--- src/rtl/ctrl_pkg.sv ---
// ============================================================
// ctrl_pkg : shared bus-select codes, opcodes and FSM encoding
// Rev 1.0  : initial release
// ============================================================
`default_nettype none

package ctrl_pkg;

  localparam logic [3:0] SEL_DMEM = 4'd0;
  localparam logic [3:0] SEL_R    = 4'd1;
  localparam logic [3:0] SEL_IR   = 4'd2;
  localparam logic [3:0] SEL_RL   = 4'd3;
  localparam logic [3:0] SEL_RC   = 4'd4;
  localparam logic [3:0] SEL_RP   = 4'd5;
  localparam logic [3:0] SEL_RQ   = 4'd6;
  localparam logic [3:0] SEL_R1   = 4'd7;
  localparam logic [3:0] SEL_AC   = 4'd8;
  localparam logic [3:0] SEL_IDLE = 4'd9;

  localparam logic [7:0] OP_NOP   = 8'h00;
  localparam logic [7:0] OP_END   = 8'h01;
  localparam logic [7:0] OP_LDAC  = 8'h02;
  localparam logic [7:0] OP_STAC  = 8'h03;
  localparam logic [7:0] OP_ADD   = 8'h20;
  localparam logic [7:0] OP_SUB   = 8'h21;
  localparam logic [7:0] OP_MUL   = 8'h22;
  localparam logic [7:0] OP_JMPNZ = 8'h30;
  localparam logic [4:0] OP_MVAC2X_HI = 5'b00010;
  localparam logic [4:0] OP_MVX2AC_HI = 5'b00011;

  localparam int WR_IR = 0;
  localparam int WR_AC = 7;

  localparam logic [1:0] ALU_PASS = 2'd0;
  localparam logic [1:0] ALU_ADD  = 2'd1;
  localparam logic [1:0] ALU_SUB  = 2'd2;
  localparam logic [1:0] ALU_MUL  = 2'd3;

  typedef enum logic [2:0] {
    S_IDLE   = 3'd0,
    S_FETCH1 = 3'd1,
    S_FETCH2 = 3'd2,
    S_EXEC1  = 3'd3,
    S_EXEC2  = 3'd4,
    S_HALT   = 3'd5
  } state_t;

  // Register index k (1..6) to its bus code; IR (code 2) sits between R and RL.
  function automatic logic [3:0] mvx_sel(input logic [2:0] k);
    return (k == 3'd1) ? SEL_R : ({1'b0, k} + 4'd1);
  endfunction

endpackage

`default_nettype wire

--- src/rtl/instr_decoder.sv ---
// ============================================================
// instr_decoder : state + IR -> control strobes and next state
// Rev 1.0       : initial release
// ============================================================
`default_nettype none

module instr_decoder
  import ctrl_pkg::*;
#(
  parameter int INS_WIDTH = 8,
  parameter int SEL_WIDTH = 4
) (
  input  logic [2:0]           state,
  input  logic [INS_WIDTH-1:0] ir,
  input  logic                 start,
  input  logic                 zflag,
  output logic [2:0]           next_state,
  output logic [SEL_WIDTH-1:0] bus_sel,
  output logic [7:0]           wr_en,
  output logic [1:0]           alu_op,
  output logic                 imem_rd,
  output logic                 dmem_rd,
  output logic                 dmem_wr,
  output logic                 pc_inc,
  output logic                 pc_load,
  output logic                 done,
  output logic                 illegal
);

  logic [2:0] k;
  assign k = ir[2:0];

  always_comb begin
    next_state = state;
    bus_sel    = SEL_IDLE;
    wr_en      = '0;
    alu_op     = ALU_PASS;
    imem_rd    = 1'b0;
    dmem_rd    = 1'b0;
    dmem_wr    = 1'b0;
    pc_inc     = 1'b0;
    pc_load    = 1'b0;
    done       = 1'b0;
    illegal    = 1'b0;
    case (state_t'(state))
      S_IDLE: if (start) next_state = S_FETCH1;
      S_FETCH1: begin
        imem_rd    = 1'b1;
        next_state = S_FETCH2;
      end
      S_FETCH2: begin
        wr_en[WR_IR] = 1'b1;
        pc_inc       = 1'b1;
        next_state   = S_EXEC1;
      end
      S_EXEC1: begin
        next_state = S_FETCH1;
        case (ir)
          OP_NOP: ;
          OP_END: next_state = S_HALT;
          OP_LDAC: begin
            dmem_rd    = 1'b1;
            next_state = S_EXEC2;
          end
          OP_STAC: begin
            bus_sel = SEL_AC;
            dmem_wr = 1'b1;
          end
          OP_ADD, OP_SUB, OP_MUL: begin
            alu_op       = ir[1:0] + 2'd1;
            wr_en[WR_AC] = 1'b1;
          end
          OP_JMPNZ: begin
            imem_rd    = 1'b1;
            pc_inc     = 1'b1;
            next_state = S_EXEC2;
          end
          default: begin
            // Register moves carry the register index in the low 3 bits; 0 and 7 are undefined.
            if (ir[7:3] == OP_MVAC2X_HI && k != 3'd0 && k != 3'd7) begin
              bus_sel  = SEL_AC;
              wr_en[k] = 1'b1;
            end else if (ir[7:3] == OP_MVX2AC_HI && k != 3'd0 && k != 3'd7) begin
              bus_sel      = mvx_sel(k);
              wr_en[WR_AC] = 1'b1;
            end else begin
              illegal = 1'b1;
            end
          end
        endcase
      end
      S_EXEC2: begin
        next_state = S_FETCH1;
        if (ir == OP_LDAC) begin
          bus_sel      = SEL_DMEM;
          wr_en[WR_AC] = 1'b1;
        end else if (ir == OP_JMPNZ) begin
          pc_load = ~zflag;
        end
      end
      S_HALT: begin
        done = 1'b1;
        if (!start) next_state = S_IDLE;
      end
      default: next_state = S_IDLE;
    endcase
  end

endmodule

`default_nettype wire

--- src/rtl/core_control_unit.sv ---
// ============================================================
// core_control_unit : per-core fetch/decode/execute sequencer
// Rev 1.0           : initial release
// ============================================================
`default_nettype none

module core_control_unit
  import ctrl_pkg::*;
#(
  parameter int INS_WIDTH = 8,
  parameter int SEL_WIDTH = 4
) (
  input  logic                 clk,
  input  logic                 rst,
  input  logic                 start,
  input  logic [INS_WIDTH-1:0] iMemData,
  input  logic                 zFlag,
  output logic [SEL_WIDTH-1:0] busSel,
  output logic [7:0]           regWrEn,
  output logic [1:0]           aluOp,
  output logic                 iMemRd,
  output logic                 dMemRd,
  output logic                 dMemWrEn,
  output logic                 pcInc,
  output logic                 pcLoad,
  output logic                 done,
  output logic                 illegal
);

  state_t                 state;
  logic [INS_WIDTH-1:0]   ir;
  logic [2:0]             dec_next;
  logic [SEL_WIDTH-1:0]   dec_bus_sel;
  logic [7:0]             dec_wr_en;
  logic [1:0]             dec_alu_op;
  logic                   dec_imem_rd, dec_dmem_rd, dec_dmem_wr;
  logic                   dec_pc_inc, dec_pc_load, dec_done, dec_illegal;

  instr_decoder #(
    .INS_WIDTH (INS_WIDTH),
    .SEL_WIDTH (SEL_WIDTH)
  ) u_decoder (
    .state      (state),
    .ir         (ir),
    .start      (start),
    .zflag      (zFlag),
    .next_state (dec_next),
    .bus_sel    (dec_bus_sel),
    .wr_en      (dec_wr_en),
    .alu_op     (dec_alu_op),
    .imem_rd    (dec_imem_rd),
    .dmem_rd    (dec_dmem_rd),
    .dmem_wr    (dec_dmem_wr),
    .pc_inc     (dec_pc_inc),
    .pc_load    (dec_pc_load),
    .done       (dec_done),
    .illegal    (dec_illegal)
  );

  always_ff @(posedge clk) begin
    if (rst) begin
      state <= S_IDLE;
      ir    <= '0;
    end else begin
      state <= state_t'(dec_next);
      if (state == S_FETCH2) ir <= iMemData;
    end
  end

  // Outputs are forced to idle while rst is high so an aborted instruction never fires a strobe.
  assign busSel   = rst ? SEL_IDLE : dec_bus_sel;
  assign regWrEn  = rst ? 8'h00    : dec_wr_en;
  assign aluOp    = rst ? ALU_PASS : dec_alu_op;
  assign iMemRd   = ~rst & dec_imem_rd;
  assign dMemRd   = ~rst & dec_dmem_rd;
  assign dMemWrEn = ~rst & dec_dmem_wr;
  assign pcInc    = ~rst & dec_pc_inc;
  assign pcLoad   = ~rst & dec_pc_load;
  assign done     = ~rst & dec_done;
  assign illegal  = ~rst & dec_illegal;

endmodule

`default_nettype wire

--- config.mk ---
export PLATFORM = ihp-sg13g2
export DESIGN_NAME = core_control_unit
export DESIGN_NICKNAME = d
export VERILOG_FILES = /design/src/rtl/ctrl_pkg.sv /design/src/rtl/instr_decoder.sv /design/src/rtl/core_control_unit.sv
export SDC_FILE = /design/constraint.sdc
export NUM_CORES = 1
export LEC_CHECK = 0
export BUFFER_PORTS_ARGS = -buffer_cell sg13g2_buf_2
export CAP_MARGIN = 20
export CORE_AREA = 30 30 136 97
export DETAILED_ROUTE_END_ITERATION = 8
export DIE_AREA = 0 0 166 127
export PLACE_DENSITY_LB_ADDON = 0.2
export SYNTH_ARGS = -nofsm -noshare
export SYNTH_HDL_FRONTEND = slang
export SYNTH_SLANG_ARGS = --single-unit
--- constraint.sdc ---
create_clock -name clk -period 1.38 [get_ports clk]
set_clock_uncertainty 0.2 [all_clocks]
set_input_delay 0.276 -clock clk [delete_from_list [all_inputs] [get_ports clk]]
set_output_delay 0.276 -clock clk [all_outputs]
set_load 0.01 [all_outputs]
==> results of run 1 <==
[area by class of cell]
type	instances	area, µm²	share of cell area (%)
Multi-Input combinational cell	112	1110	43.7
Timing Repair Buffer	82	711	27.9
Sequential cell	11	552	21.6
Tie cell	11	79.8	3.13
Clock buffer	3	43.5	1.71
Inverter	7	43.5	1.71
Clock inverter	1	5.44	0.214
[power by group through the flow]
stage	Sequential [W]	Combinational [W]	Clock (W)
finish	0.000537	0.000378	0.000155
global route	0.000543	0.000423	0.000174
CTS	0.000533	0.000362	0.000159
detailed placement	0.000535	0.000328	0
global placement	0.000533	0.000324	0
floorplan	0.000527	0.000191	0
[Yosys cell counts, drive strengths merged, types with 3 or more instances]
cell type / count
nand2: 25
a21oi: 18
dfrbpq: 11
nor2: 11
nor3: 11
inv: 7
o21ai: 7
buf: 6
nand3: 6
nor2b: 6
and2: 5
nand2b: 5
nor4: 4
a21o: 3
[tightest hold or removal path: stages]
cell     delay, ps
buf_2           60
nand2_1         30
a21oi_1         50
[registers in the layout, indices dropped and copies added (netlist names)]
register and count:
ir 8, state 3
[worst paths after layout]
check              start    endpoint  slack (ps)
max                ir[5]  regWrEn[7]        -230
min          iMemData[3]       ir[3]          70
max reg2reg        ir[6]    state[2]          20
min reg2reg        ir[4]       ir[4]         120
[placed cells by master, fill, tap and decap left out]
master and instances:
buf_2 43, buf_1 35, nand2_1 25, a21oi_1 17
tiehi 11, nor3_2 9, o21ai_1 7, dfrbpq_2 7
nor2_2 6, nand3_1 6, buf_4 6, inv_1 5
and2_1 5, nor2_1 5, nand2b_1 5, nor2b_1 4
dfrbpq_1 4, inv_2 3, a21o_1 3, nor4_1 3
or2_1 2, nor2b_2 2, nand4_1 2, xnor2_1 2
nor3_1 2, or4_1 1, nor4_2 1, or3_1 1
a21oi_2 1, and3_1 1, a22oi_1 1, xor2_1 1
buf_8 1
[layer usage]
layer   up-vias  routed length [µm]
Metal5        -                   0
Metal4        0                  23
Metal3        8                2270
Metal2      536                2790
Metal1      643                   -
[per-stage QoR]
stage	TNS (ps)	area, µm²	instances
final	-3180	2550	227
after global routing	-4730	2550	227
after detailed placement	-1860	2290	214
after global placement	-1430	2290	214
after floorplan	0	1740	147
after CTS	-3360	2480	224
[cell families (layout without fill, tap and decap cells)]
kind of cell | Yosys count | count (layout) | share of synthesized area [%]
compound gates | 29 | 29 | 16.7
xor+xnor | 3 | 3 | 2.64
buf+inv | 13 | 93 | 5.17
flops | 11 | 11 | 32.7
other cells | 1 | 11 | 0.440
simple gates | 80 | 80 | 42.4
[what timing repair did]
item,in CTS,in global routing
hold buffers,0,0
endpoints found under the setup margin,21,23
gates resized for setup,21,13
setup buffers,6,6
pin swaps,6,15
==> flow_metrics.env, run 1 <==
export IMPL_power_frac_comb_pct=35.3
export IMPL_nFillCells=504
export IMPL_diodes=0
export IMPL_worst_path_buf_inv=3
export IMPL_power_switching_w=0.000318
export IMPL_synth_ff_type="dfrbpq_1"
export IMPL_min_period_over_period_pct=117
export IMPL_taps=0
export IMPL_netlist_top_cells_area="dfrbpq_1 (33%), nand2_1 (11%), a21oi_1 (9.9%)"
export IMPL_internal_power_w=0.000751
export IMPL_drv_fanout=0
export IMPL_grt_usage_pct=3.32
export IMPL_clock_tree_root_cell="buf_4"
export IMPL_first_global_vias=1274
export IMPL_required_ps=900
export IMPL_portBuffers=32
export IMPL_path_cells="nor2_2 > nand4_1 > buf_2 > buf_8 > nand2_1 > and3_1 > a21o_1 > buf_2"
export IMPL_nets=240
export IMPL_worstSetupPathType="reg -> out"
export IMPL_cts_sinks=11
export IMPL_maxSlewViolCount=0
export IMPL_crit_fanout=4
export IMPL_pwr_share_seq_pct=50.2
export IMPL_start_kind="flop"
export IMPL_path_common_cell="buf_2"
export IMPL_grtUsagemetal2_pct=8.26
export IMPL_fp_row_count=17
export IMPL_busiest_layer="Metal2"
export IMPL_grt_max_degree=9
export IMPL_fmax_ghz=0.621
export IMPL_cp_slowest_cell="dfrbpq_2"
export IMPL_vias=1187
export IMPL_swShare_pct=29.7
export IMPL_yosysTopAreaCell="dfrbpq_1"
export IMPL_antenna_found_initial=0
export IMPL_grt_setup_unrepaired="yes"
export IMPL_hold_depth=3
export IMPL_vias_per_cell=5.23
export IMPL_firstDrtPassIters=4
export IMPL_ys_seq_area_share_pct=32.7
export IMPL_ant_nets=0
export IMPL_drt_drc_violations_left=0
export IMPL_holdWs_ps=66.2
export IMPL_total_power_w=0.00107
export IMPL_die_area_um2=21100
export IMPL_finalSetupViolations=19
export IMPL_worstMarginPinSlew_ps=198
export IMPL_hold_path_class="in -> reg"
export IMPL_power_leakage_nw=265
export IMPL_use_metal4_pct=0
export IMPL_crit_cells=8
export IMPL_wire_per_inst_um=22.4
export IMPL_globalplace_congestion=0.513
export IMPL_path_clk_slew_ps=50
export IMPL_dieWidth_um=166
export IMPL_rr_worst_depth=9
export IMPL_grt_overflow_total=0
export IMPL_slowest_delay_ps=200
export IMPL_outcome="complete, but fails checks"
export IMPL_grt_pass1_wl_um=8160
export IMPL_min_period_ps=1610
export IMPL_hold_violations=0
export IMPL_grtUsagemetal3_pct=5.40
export IMPL_vdd_ir_drop_max_mv=4.45
export IMPL_max_cap_viol_count=0
export IMPL_post_route_util_pct=37.6
export IMPL_cts_made_buffers=3
export IMPL_synth_warnings=1
export IMPL_start_util_pct=24.3
export IMPL_dp_hpwl_um=4160
export IMPL_drt_initial_drc_count=35
export IMPL_synth_area_per_cell_um2=12.0
export IMPL_clock_path_buffers=2
export IMPL_synthToLayoutAreaGrowth_pct=54.6
export IMPL_crit_family="simple AND/OR/NAND/NOR gates"
export IMPL_power_density_nw_per_um2=419
export IMPL_cts_tree="done"
export IMPL_die_y_um=127
export IMPL_yosys_area_top_type_share_pct=32.7
export IMPL_yosys_register_bits=11
export IMPL_drive_gt1_share_pct=34.8
export IMPL_clkLatencyLatePin_ps=170
export IMPL_syn_inst=137
export IMPL_yosysUniqueCellTypes=27
export IMPL_violations="negative setup slack"
export IMPL_crit_path_end_kind="primary output"
export IMPL_relSlewSlack_pct=92.1
export IMPL_fin_ws_ps=-229
export IMPL_coreArea_um2=6790
export IMPL_htreeDepth=1
export IMPL_syn_cell_area_um2=1650
export IMPL_routed_wl_um=5090
export IMPL_clock_power_share_pct=14.5
export IMPL_place_ws_ps=-169
export IMPL_cp_arrival_ps=1130
export IMPL_boundaryPins=33
Power figures use the tool's default switching activity.
==> run 2: changes to the inputs <==
--- a/config.mk
+++ b/config.mk
@@ -11,6 +11,7 @@
 export DETAILED_ROUTE_END_ITERATION = 8
 export DIE_AREA = 0 0 166 127
 export PLACE_DENSITY_LB_ADDON = 0.2
+export SETUP_SLACK_MARGIN = 0.4
 export SYNTH_ARGS = -nofsm -noshare
 export SYNTH_HDL_FRONTEND = slang
 export SYNTH_SLANG_ARGS = --single-unit
==> constraint.sdc (replaced) <==
create_clock -name clk -period 1.38 [get_ports clk]
set_clock_uncertainty 0.2 [all_clocks]
set_input_delay 0.276 -clock clk [delete_from_list [all_inputs] [get_ports clk]]
set_output_delay 0.276 -clock clk [all_outputs]
set_load 0.1 [all_outputs]
==> run 2 against run 1 <==
  * Wire length grew 18%
  * Highest routed layer unchanged
  * Critical path type unchanged
  * Via count grew 11%
  * The run still ends with negative setup slack unresolved
  * First-iteration DRC count grew 140%
  * Maximum frequency shrank 2.6%
  * Sequential share of layout area shrank 7.0 points
  * Total power grew 22%
  * Non-clock buffer count grew 19
  * Worst hold slack gained 4.4 ps
  * Sequential cell count is the same
  * Register-to-register slack gained 70 ps
  * Critical path depth shrank 1
  * Combinational power grew 62%
==> flow_metrics.env, run 2 (same netlist as run 1, synthesis figures left out) <==
export IMPL_crit_path_end_kind="primary output"
export IMPL_hold_buffers=0
export IMPL_internal_power_w=0.000881
export IMPL_cts_sinks=11
export IMPL_hp_start="iMemData[4]"
export IMPL_rr_worst_depth=8
export IMPL_maxSlewViolCount=0
export IMPL_path_cells="nor2_2 > nand4_1 > buf_4 > o21ai_1 > and3_1 > a21o_2 > buf_16"
export IMPL_path_clk_slew_ps=50
export IMPL_die_area_um2=21100
export IMPL_hold_depth=3
export IMPL_drt_initial_drc_count=85
export IMPL_grt_usage_pct=3.73
export IMPL_boundaryPins=33
export IMPL_coreArea_um2=6790
export IMPL_clock_tree_root_cell="buf_4"
export IMPL_fin_ws_ps=-272
export IMPL_crit_fanout=6
export IMPL_hold_violations=0
export IMPL_placed_cell_area_um2=3270
export IMPL_nets=259
export IMPL_start_util_pct=24.3
export IMPL_wire_per_inst_um=24.4
export IMPL_final_common_cell="buf_1"
export IMPL_taps=0
export IMPL_outcome="complete, but fails checks"
export IMPL_die_y_um=127
export IMPL_clkLatencyLatePin_ps=170
export IMPL_ant_nets=0
export IMPL_fp_row_count=17
export IMPL_min_period_over_period_pct=120
export IMPL_vias=1323
export IMPL_firstDrtPassIters=4
export IMPL_largest_register="ir"
export IMPL_cts_made_buffers=3
export IMPL_grt_max_degree=9
export IMPL_violations="negative setup slack"
export IMPL_fmax_ghz=0.605
export IMPL_relSlewSlack_pct=90.2
export IMPL_required_ps=900
export IMPL_power_leakage_nw=232
export IMPL_layout_common_cells="buf_1 (42), buf_2 (24), buf_16 (22)"
export IMPL_dieWidth_um=166
export IMPL_htreeDepth=1
export IMPL_hold_end="ir[4]"
export IMPL_clock_path_buffers=2
export IMPL_grt_setup_unrepaired="yes"
export IMPL_worstSetupPathType="reg -> out"
export IMPL_grt_overflow_total=0
export IMPL_first_global_vias=1352
export IMPL_finalSetupViolations=19
export IMPL_r2r_end="state[0]"
export IMPL_reg2reg_slack_ps=90
export IMPL_cp_arrival_ps=1180
export IMPL_power_switching_w=0.000425
export IMPL_routed_wl_um=6000
export IMPL_final_cell_area_um2=3810
export IMPL_globalplace_congestion=0.510
export IMPL_slowest_delay_ps=210
export IMPL_diodes=0
export IMPL_antenna_found_initial=0
export IMPL_drive_gt1_share_pct=54.5
export IMPL_min_period_ps=1650
export IMPL_reg_top3="ir: 8 flops, state: 3 flops"
export IMPL_drt_drc_violations_left=0
export IMPL_power_density_nw_per_um2=342
export IMPL_grt_pass1_wl_um=9090
export IMPL_portBuffers=32
export IMPL_clock_power_share_pct=11.8
export IMPL_max_cap_viol_count=0
export IMPL_hold_path_class="in -> reg"
export IMPL_worstMarginPinSlew_ps=247
export IMPL_holdWs_ps=70.7
export IMPL_place_ws_ps=-255
export IMPL_cts_tree="done"
export IMPL_vdd_ir_drop_max_mv=6.10
export IMPL_synthToLayoutAreaGrowth_pct=131
export IMPL_vias_per_cell=5.38
export IMPL_dp_hpwl_um=4600
export IMPL_start_kind="flop"
export IMPL_timing_rr_start="ir[6]"
export IMPL_cp_slowest_cell="dfrbpq_2"
export IMPL_pwr_share_seq_pct=41.4
export IMPL_post_route_util_pct=56.2
export IMPL_swShare_pct=32.6
export IMPL_drv_fanout=0
export IMPL_largest_register_ff_count=8
export IMPL_power_frac_comb_pct=46.8
-- run 2: per-layer routing --
| metal | part of all wire [%] | up-vias | routed length (µm) | track usage, % |
|---|---|---|---|---|
| Metal1 | - | 687 | - | - |
| Metal2 | 52 | 604 | 3110 | 9.40 |
| Metal3 | 46 | 32 | 2750 | 5.98 |
| Metal4 | 2.3 | 0 | 138 | 0 |
| Metal5 | 0 | - | 0 | 0 |
-- run 2: worst max path at each step --
| stage | start | endpoint | slack (ps) | cells past startpoint |
|---|---|---|---|---|
| global route | state[2] | regWrEn[3] | -370 | 8 |
| floorplan | ir[0] | illegal | -390 | 5 |
| global placement | rst | regWrEn[2] | -210 | 7 |
| detailed placement | rst | regWrEn[2] | -260 | 7 |
| finish | ir[5] | regWrEn[7] | -270 | 7 |
| CTS | ir[5] | illegal | -260 | 8 |
-- run 2: critical path, delay by kind of cell, from the launching register on --
family	cells	cell delay (ps)
AOI/OAI and AO/OA	2	240
buffers and inverters	2	220
and+or+nand+nor	3	350
DFF	1	210
-- run 2: cell type report --
cell class | count | area (µm²)
fill | 376 | 2970
timing repair buffer | 101 | 1800
multi-input combinational | 112 | 1280
sequential | 11 | 559
tie | 11 | 79.8
clock buffer | 3 | 43.5
inverter | 7 | 41.7
clock inverter | 1 | 5.44
-- run 2: repair_timing --
action / CTS / global route
resized for setup: 49 / 18
pin swaps: 32 / 18
setup endpoints to repair: 31 / 31
setup buffers: 10 / 9
-- run 2: per-stage QoR --
step / power (W) / TNS, ps / instances
finish: 0.00131 / -4430 / 246
global placement: 0.000990 / -2470 / 223
global route: 0.00137 / -5970 / 246
floorplan: 0.000806 / -3280 / 147
detailed placement: 0.00100 / -2930 / 223
CTS: 0.00125 / -4220 / 237
-- run 2: power groups by stage --
stage | clock [W] | combinational (W) | sequential, W
after global placement | 0 | 0.000452 | 0.000538
final | 0.000155 | 0.000611 | 0.000540
after CTS | 0.000158 | 0.000553 | 0.000538
after detailed placement | 0 | 0.000462 | 0.000540
after floorplan | 0 | 0.000268 | 0.000537
after global routing | 0.000170 | 0.000658 | 0.000545
